--- src/rtl/pipeline_pkg.sv ---
// rtl/pipeline_pkg.sv - shared pipeline constants, fetch FSM state type and field helpers
// Purpose: definitions shared by the fetch front end and the hazard unit.
// Contents: NOP_INSN, RESET_PC_DEFAULT, JAL/JALR opcodes, fetch_state_t,
//           rs1/rs2 field extractors.
package pipeline_pkg;

    localparam logic [31:0] NOP_INSN         = 32'h0000_0013;
    localparam logic [31:0] RESET_PC_DEFAULT = 32'h0100_0000;

    localparam logic [6:0] OPC_JAL  = 7'b1101111;
    localparam logic [6:0] OPC_JALR = 7'b1100111;

    typedef enum logic [1:0] {
        ST_BOOT = 2'd0,
        ST_RUN  = 2'd1,
        ST_HOLD = 2'd2
    } fetch_state_t;

    function automatic logic [4:0] insn_rs1(input logic [31:0] insn);
        return insn[19:15];
    endfunction

    function automatic logic [4:0] insn_rs2(input logic [31:0] insn);
        return insn[24:20];
    endfunction

endpackage

--- src/rtl/fetch_skid_buf.sv ---
// rtl/fetch_skid_buf.sv - single-entry {pc, insn} skid register for the fetch stage
// Purpose: parks the instruction returned by memory while decode is stalled.
// Ports: clk, reset (sync, active-high), load/clear controls (clear wins),
//        in_pc/in_insn capture data, valid/pc/insn held contents.
module fetch_skid_buf
    import pipeline_pkg::*;
#(
    parameter int AWIDTH = 32,
    parameter int DWIDTH = 32
) (
    input  logic              clk,
    input  logic              reset,
    input  logic              load,
    input  logic              clear,
    input  logic [AWIDTH-1:0] in_pc,
    input  logic [DWIDTH-1:0] in_insn,
    output logic              valid,
    output logic [AWIDTH-1:0] pc,
    output logic [DWIDTH-1:0] insn
);

    logic              valid_q, valid_d;
    logic [AWIDTH-1:0] pc_q, pc_d;
    logic [DWIDTH-1:0] insn_q, insn_d;

    always_comb begin
        valid_d = valid_q;
        pc_d    = pc_q;
        insn_d  = insn_q;
        if (clear) begin
            valid_d = 1'b0;
        end else if (load) begin
            valid_d = 1'b1;
            pc_d    = in_pc;
            insn_d  = in_insn;
        end
    end

    always_ff @(posedge clk) begin
        if (reset) begin
            valid_q <= 1'b0;
            pc_q    <= '0;
            insn_q  <= DWIDTH'(NOP_INSN);
        end else begin
            valid_q <= valid_d;
            pc_q    <= pc_d;
            insn_q  <= insn_d;
        end
    end

    assign valid = valid_q;
    assign pc    = pc_q;
    assign insn  = insn_q;

endmodule

--- src/rtl/fetch_ifid_ctrl.sv ---
// rtl/fetch_ifid_ctrl.sv - instruction fetch PC/request generator and IF/ID pipeline register
// Purpose: drives the instruction-memory request, absorbs the 1-cycle memory
//          latency across stalls with a skid register, kills wrong-path
//          fetches on redirect, and presents the decode-stage instruction.
// Ports: clk, reset (sync, active-high); stall_if/ifid_wren/ifid_flush/redirect_pc
//        from the hazard unit; imem_req_*/imem_rsp_* memory interface;
//        f_pc, d_valid/d_pc/d_insn/d_rs1/d_rs2 decode outputs; fetch_err sticky
//        missing-response flag; perf_stall_cnt/perf_flush_cnt.
// Config: FETCH_PERF_CNT_EN enables the two perf counters (tied to 0 otherwise).
module fetch_ifid_ctrl
    import pipeline_pkg::*;
#(
    parameter int                AWIDTH   = 32,
    parameter int                DWIDTH   = 32,
    parameter logic [AWIDTH-1:0] RESET_PC = AWIDTH'(RESET_PC_DEFAULT)
) (
    input  logic              clk,
    input  logic              reset,
    input  logic              stall_if,
    input  logic              ifid_wren,
    input  logic              ifid_flush,
    input  logic [AWIDTH-1:0] redirect_pc,
    output logic              imem_req_valid,
    output logic [AWIDTH-1:0] imem_req_addr,
    input  logic              imem_rsp_valid,
    input  logic [DWIDTH-1:0] imem_rsp_data,
    output logic [AWIDTH-1:0] f_pc,
    output logic              d_valid,
    output logic [AWIDTH-1:0] d_pc,
    output logic [DWIDTH-1:0] d_insn,
    output logic [4:0]        d_rs1,
    output logic [4:0]        d_rs2,
    output logic              fetch_err,
    output logic [31:0]       perf_stall_cnt,
    output logic [31:0]       perf_flush_cnt
);

    fetch_state_t      state_q, state_d;
    logic [AWIDTH-1:0] f_pc_q, f_pc_d;
    logic              rsp_pending_q, rsp_pending_d;
    logic [AWIDTH-1:0] req_pc_q, req_pc_d;
    logic              d_valid_q, d_valid_d;
    logic [AWIDTH-1:0] d_pc_q, d_pc_d;
    logic [DWIDTH-1:0] d_insn_q, d_insn_d;
    logic              fetch_err_q, fetch_err_d;

    logic              req_valid;
    logic              rsp_ok;
    logic              rsp_missing;
    logic              skid_load, skid_clear;
    logic              skid_valid;
    logic [AWIDTH-1:0] skid_pc;
    logic [DWIDTH-1:0] skid_insn;

    assign req_valid   = ~reset & ~stall_if & ~ifid_flush;
    assign rsp_ok      = rsp_pending_q & imem_rsp_valid;
    assign rsp_missing = rsp_pending_q & ~imem_rsp_valid;

    fetch_skid_buf #(
        .AWIDTH (AWIDTH),
        .DWIDTH (DWIDTH)
    ) u_skid (
        .clk     (clk),
        .reset   (reset),
        .load    (skid_load),
        .clear   (skid_clear),
        .in_pc   (req_pc_q),
        .in_insn (imem_rsp_data),
        .valid   (skid_valid),
        .pc      (skid_pc),
        .insn    (skid_insn)
    );

    always_ff @(posedge clk) begin
        if (reset) begin
            state_q <= ST_BOOT;
        end else begin
            state_q <= state_d;
        end
    end

    always_comb begin
        state_d       = state_q;
        f_pc_d        = f_pc_q;
        rsp_pending_d = req_valid;
        req_pc_d      = req_pc_q;
        d_valid_d     = d_valid_q;
        d_pc_d        = d_pc_q;
        d_insn_d      = d_insn_q;
        fetch_err_d   = fetch_err_q | rsp_missing;
        skid_load     = 1'b0;
        skid_clear    = 1'b0;

        if (req_valid) begin
            f_pc_d   = f_pc_q + AWIDTH'(4);
            req_pc_d = f_pc_q;
        end

        if (ifid_flush) begin
            // Redirect: kill IF/ID, the skid and whatever response lands now.
            d_valid_d  = 1'b0;
            d_pc_d     = '0;
            d_insn_d   = DWIDTH'(NOP_INSN);
            skid_clear = 1'b1;
            f_pc_d     = redirect_pc & ~AWIDTH'(3);
            state_d    = ST_RUN;
        end else begin
            unique case (state_q)
                ST_BOOT: begin
                    d_valid_d = 1'b0;
                    d_pc_d    = '0;
                    d_insn_d  = DWIDTH'(NOP_INSN);
                    state_d   = ST_RUN;
                end
                ST_RUN: begin
                    if (ifid_wren) begin
                        if (rsp_ok) begin
                            d_valid_d = 1'b1;
                            d_pc_d    = req_pc_q;
                            d_insn_d  = imem_rsp_data;
                        end else begin
                            d_valid_d = 1'b0;
                            d_pc_d    = '0;
                            d_insn_d  = DWIDTH'(NOP_INSN);
                        end
                    end else if (stall_if && rsp_ok) begin
                        // Decode is frozen but memory already answered: park it.
                        skid_load = 1'b1;
                        state_d   = ST_HOLD;
                    end
                end
                ST_HOLD: begin
                    if (!stall_if) begin
                        // Skid drains into IF/ID while the held f_pc is requested,
                        // so the next sequential instruction follows with no gap.
                        d_valid_d  = skid_valid;
                        d_pc_d     = skid_pc;
                        d_insn_d   = skid_insn;
                        skid_clear = 1'b1;
                        state_d    = ST_RUN;
                    end
                end
                default: begin
                    state_d = ST_RUN;
                end
            endcase
        end
    end

    always_ff @(posedge clk) begin
        if (reset) begin
            f_pc_q        <= RESET_PC;
            rsp_pending_q <= 1'b0;
            req_pc_q      <= '0;
            d_valid_q     <= 1'b0;
            d_pc_q        <= '0;
            d_insn_q      <= DWIDTH'(NOP_INSN);
            fetch_err_q   <= 1'b0;
        end else begin
            f_pc_q        <= f_pc_d;
            rsp_pending_q <= rsp_pending_d;
            req_pc_q      <= req_pc_d;
            d_valid_q     <= d_valid_d;
            d_pc_q        <= d_pc_d;
            d_insn_q      <= d_insn_d;
            fetch_err_q   <= fetch_err_d;
        end
    end

`ifdef FETCH_PERF_CNT_EN
    logic [31:0] perf_stall_cnt_q, perf_stall_cnt_d;
    logic [31:0] perf_flush_cnt_q, perf_flush_cnt_d;

    always_comb begin
        perf_stall_cnt_d = perf_stall_cnt_q + {31'b0, stall_if & ~ifid_flush};
        perf_flush_cnt_d = perf_flush_cnt_q + {31'b0, ifid_flush};
    end

    always_ff @(posedge clk) begin
        if (reset) begin
            perf_stall_cnt_q <= '0;
            perf_flush_cnt_q <= '0;
        end else begin
            perf_stall_cnt_q <= perf_stall_cnt_d;
            perf_flush_cnt_q <= perf_flush_cnt_d;
        end
    end

    assign perf_stall_cnt = perf_stall_cnt_q;
    assign perf_flush_cnt = perf_flush_cnt_q;
`else
    assign perf_stall_cnt = '0;
    assign perf_flush_cnt = '0;
`endif

    assign imem_req_valid = req_valid;
    assign imem_req_addr  = f_pc_q;
    assign f_pc           = f_pc_q;
    assign d_valid        = d_valid_q;
    assign d_pc           = d_pc_q;
    assign d_insn         = d_insn_q;
    assign d_rs1          = d_valid_q ? insn_rs1(32'(d_insn_q)) : 5'd0;
    assign d_rs2          = d_valid_q ? insn_rs2(32'(d_insn_q)) : 5'd0;
    assign fetch_err      = fetch_err_q;

endmodule

--- config.mk ---
export PLATFORM = ihp-sg13g2
export DESIGN_NAME = fetch_ifid_ctrl
export DESIGN_NICKNAME = d
export VERILOG_FILES = /design/src/rtl/pipeline_pkg.sv /design/src/rtl/fetch_skid_buf.sv /design/src/rtl/fetch_ifid_ctrl.sv
export SDC_FILE = /design/constraint.sdc
export NUM_CORES = 1
export LEC_CHECK = 0
export BUFFER_PORTS_ARGS = -buffer_cell sg13g2_buf_2
export CORE_MARGIN = 24
export CORE_UTILIZATION = 45
export DETAILED_ROUTE_END_ITERATION = 8
export PLACE_DENSITY_LB_ADDON = 0.2
export SETUP_SLACK_MARGIN = 0.2
export SLEW_MARGIN = 20
export SYNTH_ARGS = -nofsm -noshare
export SYNTH_HDL_FRONTEND = slang
export SYNTH_SLANG_ARGS = --single-unit
--- constraint.sdc ---
create_clock -name clk -period 1.7 [get_ports clk]
set_clock_uncertainty 0.15 [all_clocks]
set_input_delay 0.255 -clock clk [delete_from_list [all_inputs] [get_ports clk]]
set_output_delay 0.255 -clock clk [all_outputs]
set_load 0.02 [all_outputs]
==> flow_metrics.tcl, run 1 <==
set metrics [dict create \
    power_leakage_nw 997 \
    reg2reg_slack_ns 0.26 \
    cp.arrival_ns 1.58 \
    hold_class "in2reg" \
    min_path_cells 3 \
    rsz0062_at_grt "true" \
    syn-cell-area_um2 17100 \
    cp_top_family "buffers and inverters" \
    grt_pass1_wl_um 60200 \
    postSynthAreaPerCell_um2 16.2 \
    yosysSeqAreaShare 0.543 \
    initial_core_util 0.465 \
    core_area_um2 36800 \
    port_buffers 202 \
    track_usage 0.0877 \
    use_metal4 0.00162 \
    cts_buffer_depth 3 \
    n_antenna_cell 0 \
    ios 275 \
    worst-r2r-cell-count 6 \
    use_metal3 0.145 \
    num_rows 50 \
    place_congestion 0.572 \
    worst_pin_slew_ns 0.235 \
    via_per_inst 5.20 \
    synth-main-ff-cell "dfrbpq_1" \
    cts_tree "done" \
    relSlewSlack 0.906 \
    slew_violations 0 \
    yosysTopAreaCell "dfrbpq_1" \
    ys_warn_count 1 \
    setup_tns_ns 0 \
    die_x_um 243 \
    worstHoldEndpoint "f_pc[9]" \
    cp_data_required_time_ns 1.78 \
    p_per_area_nw_per_um2 484 \
    max_freq_mhz 668 \
    synth_area_leaders "dfrbpq_1, nand2_1, buf_1" \
    cts_sinks 190 \
    dieArea_um2 59100 \
    crit_slowest_cell "dlygate4sd3_1" \
    synth-seq-cells 190 \
    drt_wl_total_um 39800 \
    violations "fanout limit" \
    antenna_found_initial 0 \
    timing.final.crit_share 0.881 \
    yosys-top-cells-count "nand2_1, dfrbpq_1, buf_1" \
    cp_slowest_stage_delay_ns 0.34 \
    die_y_um 243 \
    drtIter0Drc 386 \
    maxCapViolCount 0 \
    hpwl_um 31400 \
    finalSetupViolCount 0 \
    r2r-start "f_pc[7]" \
    synth.distinct_cells 34 \
    drtPass1Iterations 4 \
    r2r-end "f_pc[25]" \
    fanout_violations 1 \
    remaining_drc_errors 0 \
    final_util 0.624 \
    max-vdd-ir-drop_uv 7840 \
    grt_pass1_vias 8780 \
    clk_latency_ns 0.37 \
    wl_per_cell_um 25.1 \
    cp_cell_sequence "dlygate4sd3_1 -> buf_2 -> and4_1 -> buf_1 -> buf_1 -> a221oi_1 -> nor3_1" \
    crit_top_cell "buf_1" \
    hold_viol_final 0 \
    cp-end-kind "flip-flop" \
    cp-start-kind "input port" \
    synthCells 1061 \
    run_status "finished with violations" \
    yosys.cell_count.top_type "nand2_1" \
    ant_nets 0 \
    path_clk_slew_ns 0.03 \
    numCtsBuffers 49 \
    globalRoutemetal2Util 0.211 \
    min_period_ns 1.50 \
    cts-root-buf "buf_8" \
    critPathMaxFanout 7 \
    nets 1657 \
    hp-start "reset" \
    grt_max_degree 17 \
    top_usage_layer "Metal2" \
    setup.worst_path.class "in2reg" \
    htreeDepth 5 \
    area_growth_pct 34.2 \
    overflow 0 \
    layout-drive-gt1-share 0.182 \
    path_buf_inv 4 \
    taps 0 \
    synth_top_area_frac 0.543 \
    vias 8248 \
]
==> per-stage QoR <==
step / power [mW] / cell area [um2] / setup slack [ns] / hold slack (ns) / cells
floorplan: 6.70 / 19000 / 0.245 / 0.128 / 1319
detailed placement: 6.90 / 20300 / 0.148 / 0.126 / 1467
finish: 11.1 / 23000 / 0.203 / 0.0448 / 1587
global route: 11.5 / 23000 / 0.148 / 0.0485 / 1587
global placement: 6.89 / 20300 / 0.187 / 0.123 / 1467
CTS: 11.2 / 22900 / 0.211 / 0.0297 / 1585
==> sequential cells by signal, summed over array words and instances, names as in the netlist <==
name           count
d_pc              30
d_valid            1
u_skid.pc         30
req_pc_q          30
state_q            2
rsp_pending_q      1
fetch_err          1
f_pc              30
d_insn            32
u_skid.valid       1
u_skid.insn       32
==> timing repair <==
item                                   4_1_cts  5_1_grt
setup endpoints to repair                    7       55
cloned                                       0        0
setup buffers                                1        2
pin swaps                                    1        5
gates resized for setup                      2       12
hold buffers                                66        0
endpoints found under the hold margin       93        0
==> placed cells by master (no fill, tap or decap), drive strengths merged, types with 4 or more instances in the layout <==
master,instances
dlygate4sd3,66
a21oi,95
xor2,7
nand2b,8
a21o,4
nor3,67
buf,391
tiehi,190
nand3,21
inv,25
and4,4
nand4,9
nand2,202
xnor2,14
tielo,70
dfrbpq,190
a221oi,64
nor2,73
and2,15
o21ai,43
nor4,14
==> power breakdown <==
group / total [mW] / switching [mW] / internal (mW)
logic: 0.745 / 0.460 / 0.285
clock network: 4.15 / 1.36 / 2.79
registers: 6.23 / 0.0674 / 6.16
==> area by class of cell <==
class,instances,area (um2)
multi-input combinational,655,6110
clock buffer,49,1500
fill,1926,13800
timing repair buffer,408,4030
sequential,190,9320
inverter,23,131
tie,260,1890
clock inverter,2,10.9
==> worst min-delay path, cell delays in order <==
cell	delay [ns]
buf_2	0.08
buf_1	0.14
a21oi_1	0.05
==> layer usage <==
layer | up-vias | wire length [um] | share of wire
Metal2 | 3667 | 20900 | 0.53
Metal1 | 4483 | - | -
Metal3 | 96 | 18200 | 0.46
Metal4 | 2 | 603 | 0.015
Metal5 | - | 22 | 0.00055
==> worst max path at each step <==
| stage | start | end | slack [ns] | cells past startpoint |
|---|---|---|---|---|
| 2_1_floorplan | f_pc[5] | f_pc[31] | 0.24 | 6 |
| 3_3_place_gp | f_pc[10] | f_pc[25] | 0.19 | 5 |
| 3_5_place_dp | f_pc[10] | f_pc[25] | 0.15 | 5 |
| 4_1_cts | f_pc[6] | f_pc[25] | 0.21 | 6 |
| 5_1_grt | imem_rsp_valid | d_insn[23] | 0.15 | 7 |
| 6_report | imem_rsp_valid | d_pc[6] | 0.20 | 7 |
==> cells by family (layout without fill, tap and decap cells) <==
group                  count (synthesis)  count (layout)  share of synthesized area
AND/OR/NAND/NOR                      424             424                      0.204
buffers and inverters                214             482                      0.101
AO/OA/AOI/OAI                        209             209                      0.132
flip-flops                           190             190                      0.543
XOR/XNOR                              21              21                     0.0178
other                                  2             260                   0.000847
multiplexers                           1               1                    0.00106
Note: power is estimated with default switching activity, not from simulation.
==> run 2: changes to the inputs <==
--- a/config.mk
+++ b/config.mk
@@ -6,9 +6,10 @@
 export NUM_CORES = 1
 export LEC_CHECK = 0
+export ABC_CLOCK_PERIOD_IN_PS = 1700
 export BUFFER_PORTS_ARGS = -buffer_cell sg13g2_buf_2
 export CORE_MARGIN = 24
 export CORE_UTILIZATION = 45
 export DETAILED_ROUTE_END_ITERATION = 8
-export PLACE_DENSITY_LB_ADDON = 0.2
+export PLACE_DENSITY = 0.74
 export SETUP_SLACK_MARGIN = 0.2
 export SLEW_MARGIN = 20
==> constraint.sdc (replaced) <==
create_clock -name clk -period 1.7 [get_ports clk]
set_clock_uncertainty 0.15 [all_clocks]
set_input_delay 0.17 -clock clk [delete_from_list [all_inputs] [get_ports clk]]
set_output_delay 0.17 -clock clk [all_outputs]
set_load 0.02 [all_outputs]
==> run 2 against run 1 <==
Compared with the run above:
- the run still ends with fanout limit unresolved
- sequential share of layout area down 0.14 points
- critical path type is now reg2reg
- highest routed layer is now Metal4
- global-route usage rose by 0.14 points
- largest power group unchanged
- final area rose by 0.34%
- clock power about the same
- largest cell class unchanged
==> flow_metrics.tcl, run 2 (synthesis results as in run 1) <==
set metrics [dict create \
    hpwl_um 31500 \
    worstHoldEndpoint "f_pc[3]" \
    relSlewSlack 0.903 \
    initial_core_util 0.465 \
    final_cell_mix "buf_2, nand2_1, tiehi" \
    worst_pin_slew_ns 0.243 \
    layout-drive-gt1-share 0.186 \
    r2r-start "f_pc[7]" \
    clk_latency_ns 0.37 \
    cp.arrival_ns 1.53 \
    max_freq_mhz 703 \
    cts_sinks 190 \
    fanout_violations 1 \
    nets 1659 \
    violations "fanout limit" \
    drtIter0Drc 420 \
    maxCapViolCount 0 \
    num_rows 50 \
    power_leakage_nw 1010 \
    fin_ws_ns 0.278 \
    n_antenna_cell 0 \
    drt_wl_total_um 40500 \
    r2r-end "f_pc[27]" \
    slew_violations 0 \
    ios 275 \
    rsz0062_at_grt "true" \
    core_area_um2 36800 \
    remaining_drc_errors 0 \
    hp-start "ifid_flush" \
    worst-r2r-cell-count 7 \
    timing.final.crit_share 0.836 \
    hold_class "in2reg" \
    finalSetupViolCount 0 \
    grt_pass1_vias 8710 \
    htreeDepth 5 \
    final_util 0.626 \
    final_cell_count_no_fill 1589 \
    min_path_cells 4 \
    cp-end-kind "flip-flop" \
    cp_data_required_time_ns 1.80 \
    final_common_cell "buf_2" \
    die_x_um 243 \
    cts_tree "done" \
    drtPass1Iterations 5 \
    run_status "finished with violations" \
    max-vdd-ir-drop_uv 7910 \
    taps 0 \
    setup_tns_ns 0 \
    place_inst 1462 \
    place_congestion 0.572 \
    ant_nets 0 \
    via_per_inst 5.34 \
    pre_cts_slack_ns 0.167 \
    min_period_ns 1.42 \
    grt_max_degree 17 \
    numCtsBuffers 49 \
    grt_pass1_wl_um 61000 \
    path_clk_slew_ns 0.03 \
    critPathMaxFanout 5 \
    wl_per_cell_um 25.5 \
    reg2reg_slack_ns 0.28 \
    die_y_um 243 \
    cts-root-buf "buf_8" \
    vias 8484 \
    overflow 0 \
    dieArea_um2 59100 \
    cp-start-kind "flip-flop" \
    antenna_found_initial 0 \
    area_growth_pct 34.6 \
    port_buffers 202 \
    track_usage 0.0891 \
    p_per_area_nw_per_um2 483 \
    cts_buffer_depth 3 \
    hold_viol_final 0 \
    setup.worst_path.class "reg2reg" \
]
## run 2: changes by cell type in the layout (fill, tap and decap cells not counted), sizes merged
| cell | change |
|---|---|
| dlygate4sd3 | +2 |
## run 2: critical path, stage by stage (launching register included)
cell	delay, ns
dfrbpq_2	0.21
nand3_1	0.17
buf_1	0.12
buf_2	0.11
nor4_2	0.19
nand4_1	0.16
xor2_1	0.13
a21oi_1	0.08
## run 2: where the power goes
| group | switching, mW | internal, mW |
|---|---|---|
| clock network | 1.36 | 2.80 |
| registers | 0.0664 | 6.16 |
| logic | 0.469 | 0.286 |
## run 2: repair_timing
item	in CTS	in global routing
setup endpoints to repair	4	51
hold buffers	68	0
resized for setup	1	12
setup buffers	1	7
endpoints found under the hold margin	103	0
pin swaps	2	4
## run 2: stage by stage
stage,area [um2],power (mW),hold WS [ns]
after floorplan,19000,6.70,0.126
after global placement,20300,6.89,0.124
after detailed placement,20300,6.90,0.142
after CTS,23000,11.2,0.00609
after global routing,23100,11.5,0.0177
final,23100,11.1,0.0346
## run 2: layer usage
metal / global-route usage / part of all wire / vias to the layer above / wire length [um]
Metal3: 0.142 / 0.44 / 198 / 18000
Metal1: - / - / 4482 / -
Metal2: 0.222 / 0.53 / 3804 / 21600
Metal5: 0 / 0 / - / 0
Metal4: 0.000589 / 0.024 / 0 / 972
## run 2: worst max path at each step
stage / start / end / slack (ns) / cells past startpoint
after floorplan: f_pc[5] / f_pc[31] / 0.24 / 6
after global placement: f_pc[7] / f_pc[27] / 0.18 / 6
after detailed placement: f_pc[7] / f_pc[27] / 0.17 / 6
after CTS: f_pc[11] / f_pc[25] / 0.18 / 5
after global routing: f_pc[7] / f_pc[27] / 0.16 / 7
final: f_pc[7] / f_pc[27] / 0.28 / 7
## run 2: cell type report
class	instances	area, um2
inverter	23	131
clock buffer	49	1500
multi-input combinational	655	6110
sequential	190	9320
fill	1851	13800
timing repair buffer	410	4120
tie	260	1890
clock inverter	2	10.9
==> run 3: changes to the inputs <==
ABC_CLOCK_PERIOD_IN_PS = 1400   (was 1700)
clock period = 1.4 ns   (was 1.7 ns; I/O delays follow)
==> run 3 against run 2 <==
Compared with the run above:
- the run still ends with fanout limit unresolved
- utilization rose by 7.0 points
- die area did not move
- register-to-register slack got worse by 0.21 ns
- sequential share of layout area fell by 3.9 points
- final area rose by 11%
- combinational power rose by 42%
- critical endpoint is now f_pc[13]
==> flow_metrics.tcl, run 3 (synthesis results as in run 1) <==
set metrics [dict create \
    final_common_cell "buf_2" \
    drt_wl_total_um 45600 \
    die_x_um 243 \
    htreeDepth 5 \
    max-vdd-ir-drop_uv 12200 \
    nets 1732 \
    placed_area_um2 20800 \
    run_status "finished with violations" \
    path_clk_slew_ns 0.03 \
    worst_pin_slew_ns 0.274 \
    wl_per_cell_um 27.4 \
    core_area_um2 36800 \
    track_usage 0.0929 \
    fin_ws_ns 0.0728 \
    cts_buffer_depth 3 \
    fin_area_um2 25600 \
    grt_pass1_wl_um 63500 \
    finalSetupViolCount 0 \
    cts_tree "done" \
    hpwl_um 32700 \
    n_fill_cell 1637 \
    grt_max_degree 17 \
    overflow 0 \
    timing.final.crit_share 0.948 \
    min_path_cells 4 \
    num_rows 50 \
    numCtsBuffers 49 \
    initial_core_util 0.465 \
    place_congestion 0.567 \
    setup_tns_ns 0 \
    die_y_um 243 \
    min_period_ns 1.33 \
    cp-start-kind "flip-flop" \
    critPathMaxFanout 4 \
    pre_cts_slack_ns -0.0118 \
    taps 0 \
    r2r-start "f_pc[11]" \
    drtIter0Drc 530 \
    place_inst 1504 \
    max_freq_mhz 753 \
    drtPass1Iterations 5 \
    final_cell_count_no_fill 1665 \
    ios 275 \
    via_per_inst 5.41 \
    layout-drive-gt1-share 0.312 \
    cp-end-kind "flip-flop" \
    relSlewSlack 0.891 \
    cp.arrival_ns 1.42 \
    p_per_area_nw_per_um2 536 \
    final_cell_mix "buf_2, tiehi, dfrbpq_1" \
    cts_sinks 190 \
    slew_violations 0 \
    ant_nets 0 \
    cp_data_required_time_ns 1.49 \
    vias 9013 \
    hp-start "reset" \
    clk_latency_ns 0.37 \
    rsz0062_at_grt "true" \
    maxCapViolCount 0 \
    crit_start "f_pc[11]" \
    hold_class "in2reg" \
    worst-r2r-cell-count 8 \
    violations "fanout limit" \
    antenna_found_initial 0 \
    port_buffers 202 \
    grt_pass1_vias 9070 \
    remaining_drc_errors 0 \
    power_leakage_nw 921 \
    cts-root-buf "buf_8" \
    hold_viol_final 0 \
    setup.worst_path.class "reg2reg" \
    n_antenna_cell 0 \
    dieArea_um2 59100 \
    area_growth_pct 49.6 \
    fanout_violations 1 \
]
## run 3: cell types whose count changed in the layout (fill, tap and decap cells not counted), sizes merged
cell,delta
buf,+77
dlygate4sd3,-1
## run 3: power by group
group | internal, mW | switching [mW]
clock network | 3.42 | 1.71
registers | 7.48 | 0.0672
logic | 0.428 | 0.637
total | 11.3 | 2.41
## run 3: cell type report
class | count | area, um2 | area share
Sequential cell | 190 | 9340 | 0.364
Multi-Input combinational cell | 655 | 6760 | 0.264
Tie cell | 260 | 1890 | 0.0736
Timing Repair Buffer | 483 | 5970 | 0.233
Inverter | 23 | 134 | 0.00524
Clock inverter | 2 | 10.9 | 0.000425
Clock buffer | 52 | 1530 | 0.0595
## run 3: critical path: stages, from the launching register on
cell and delay, ns:
dfrbpq_2 0.19, nand4_1 0.15, buf_2 0.13, buf_1 0.08, buf_1 0.08, nor4_2 0.13
xnor2_1 0.13, nand2_1 0.09, a21oi_1 0.08
## run 3: path summary, 6_finish.rpt
path                   endpoint  slack, ns
hold reg to reg       fetch_err       0.14
setup / recovery       f_pc[13]       0.07
setup reg to reg       f_pc[13]       0.07
hold / removal    u_skid.pc[23]       0.05
## run 3: layer usage
layer / wire (um) / vias to the layer above / track usage
Metal5: 0 / - / 0
Metal3: 19000 / 252 / 0.148
Metal4: 1620 / 0 / 0.000737
Metal1: - / 4635 / -
Metal2: 24900 / 4126 / 0.232
## run 3: through the flow
step                total power [mW]  hold WS [ns]  utilization
floorplan                       8.15        0.0958            -
global placement                8.40         0.123        0.565
detailed placement              8.42         0.131        0.565
CTS                             13.6       0.00359        0.648
global route                    14.1        0.0542        0.696
finish                          13.7        0.0497        0.696
## run 3: repair_timing
action	CTS	global route
cloned	0	0
hold buffers	66	1
pin swaps	31	100
hold endpoints to repair	100	1
resized for setup	71	216
setup endpoints to repair	126	171
setup buffers	15	25
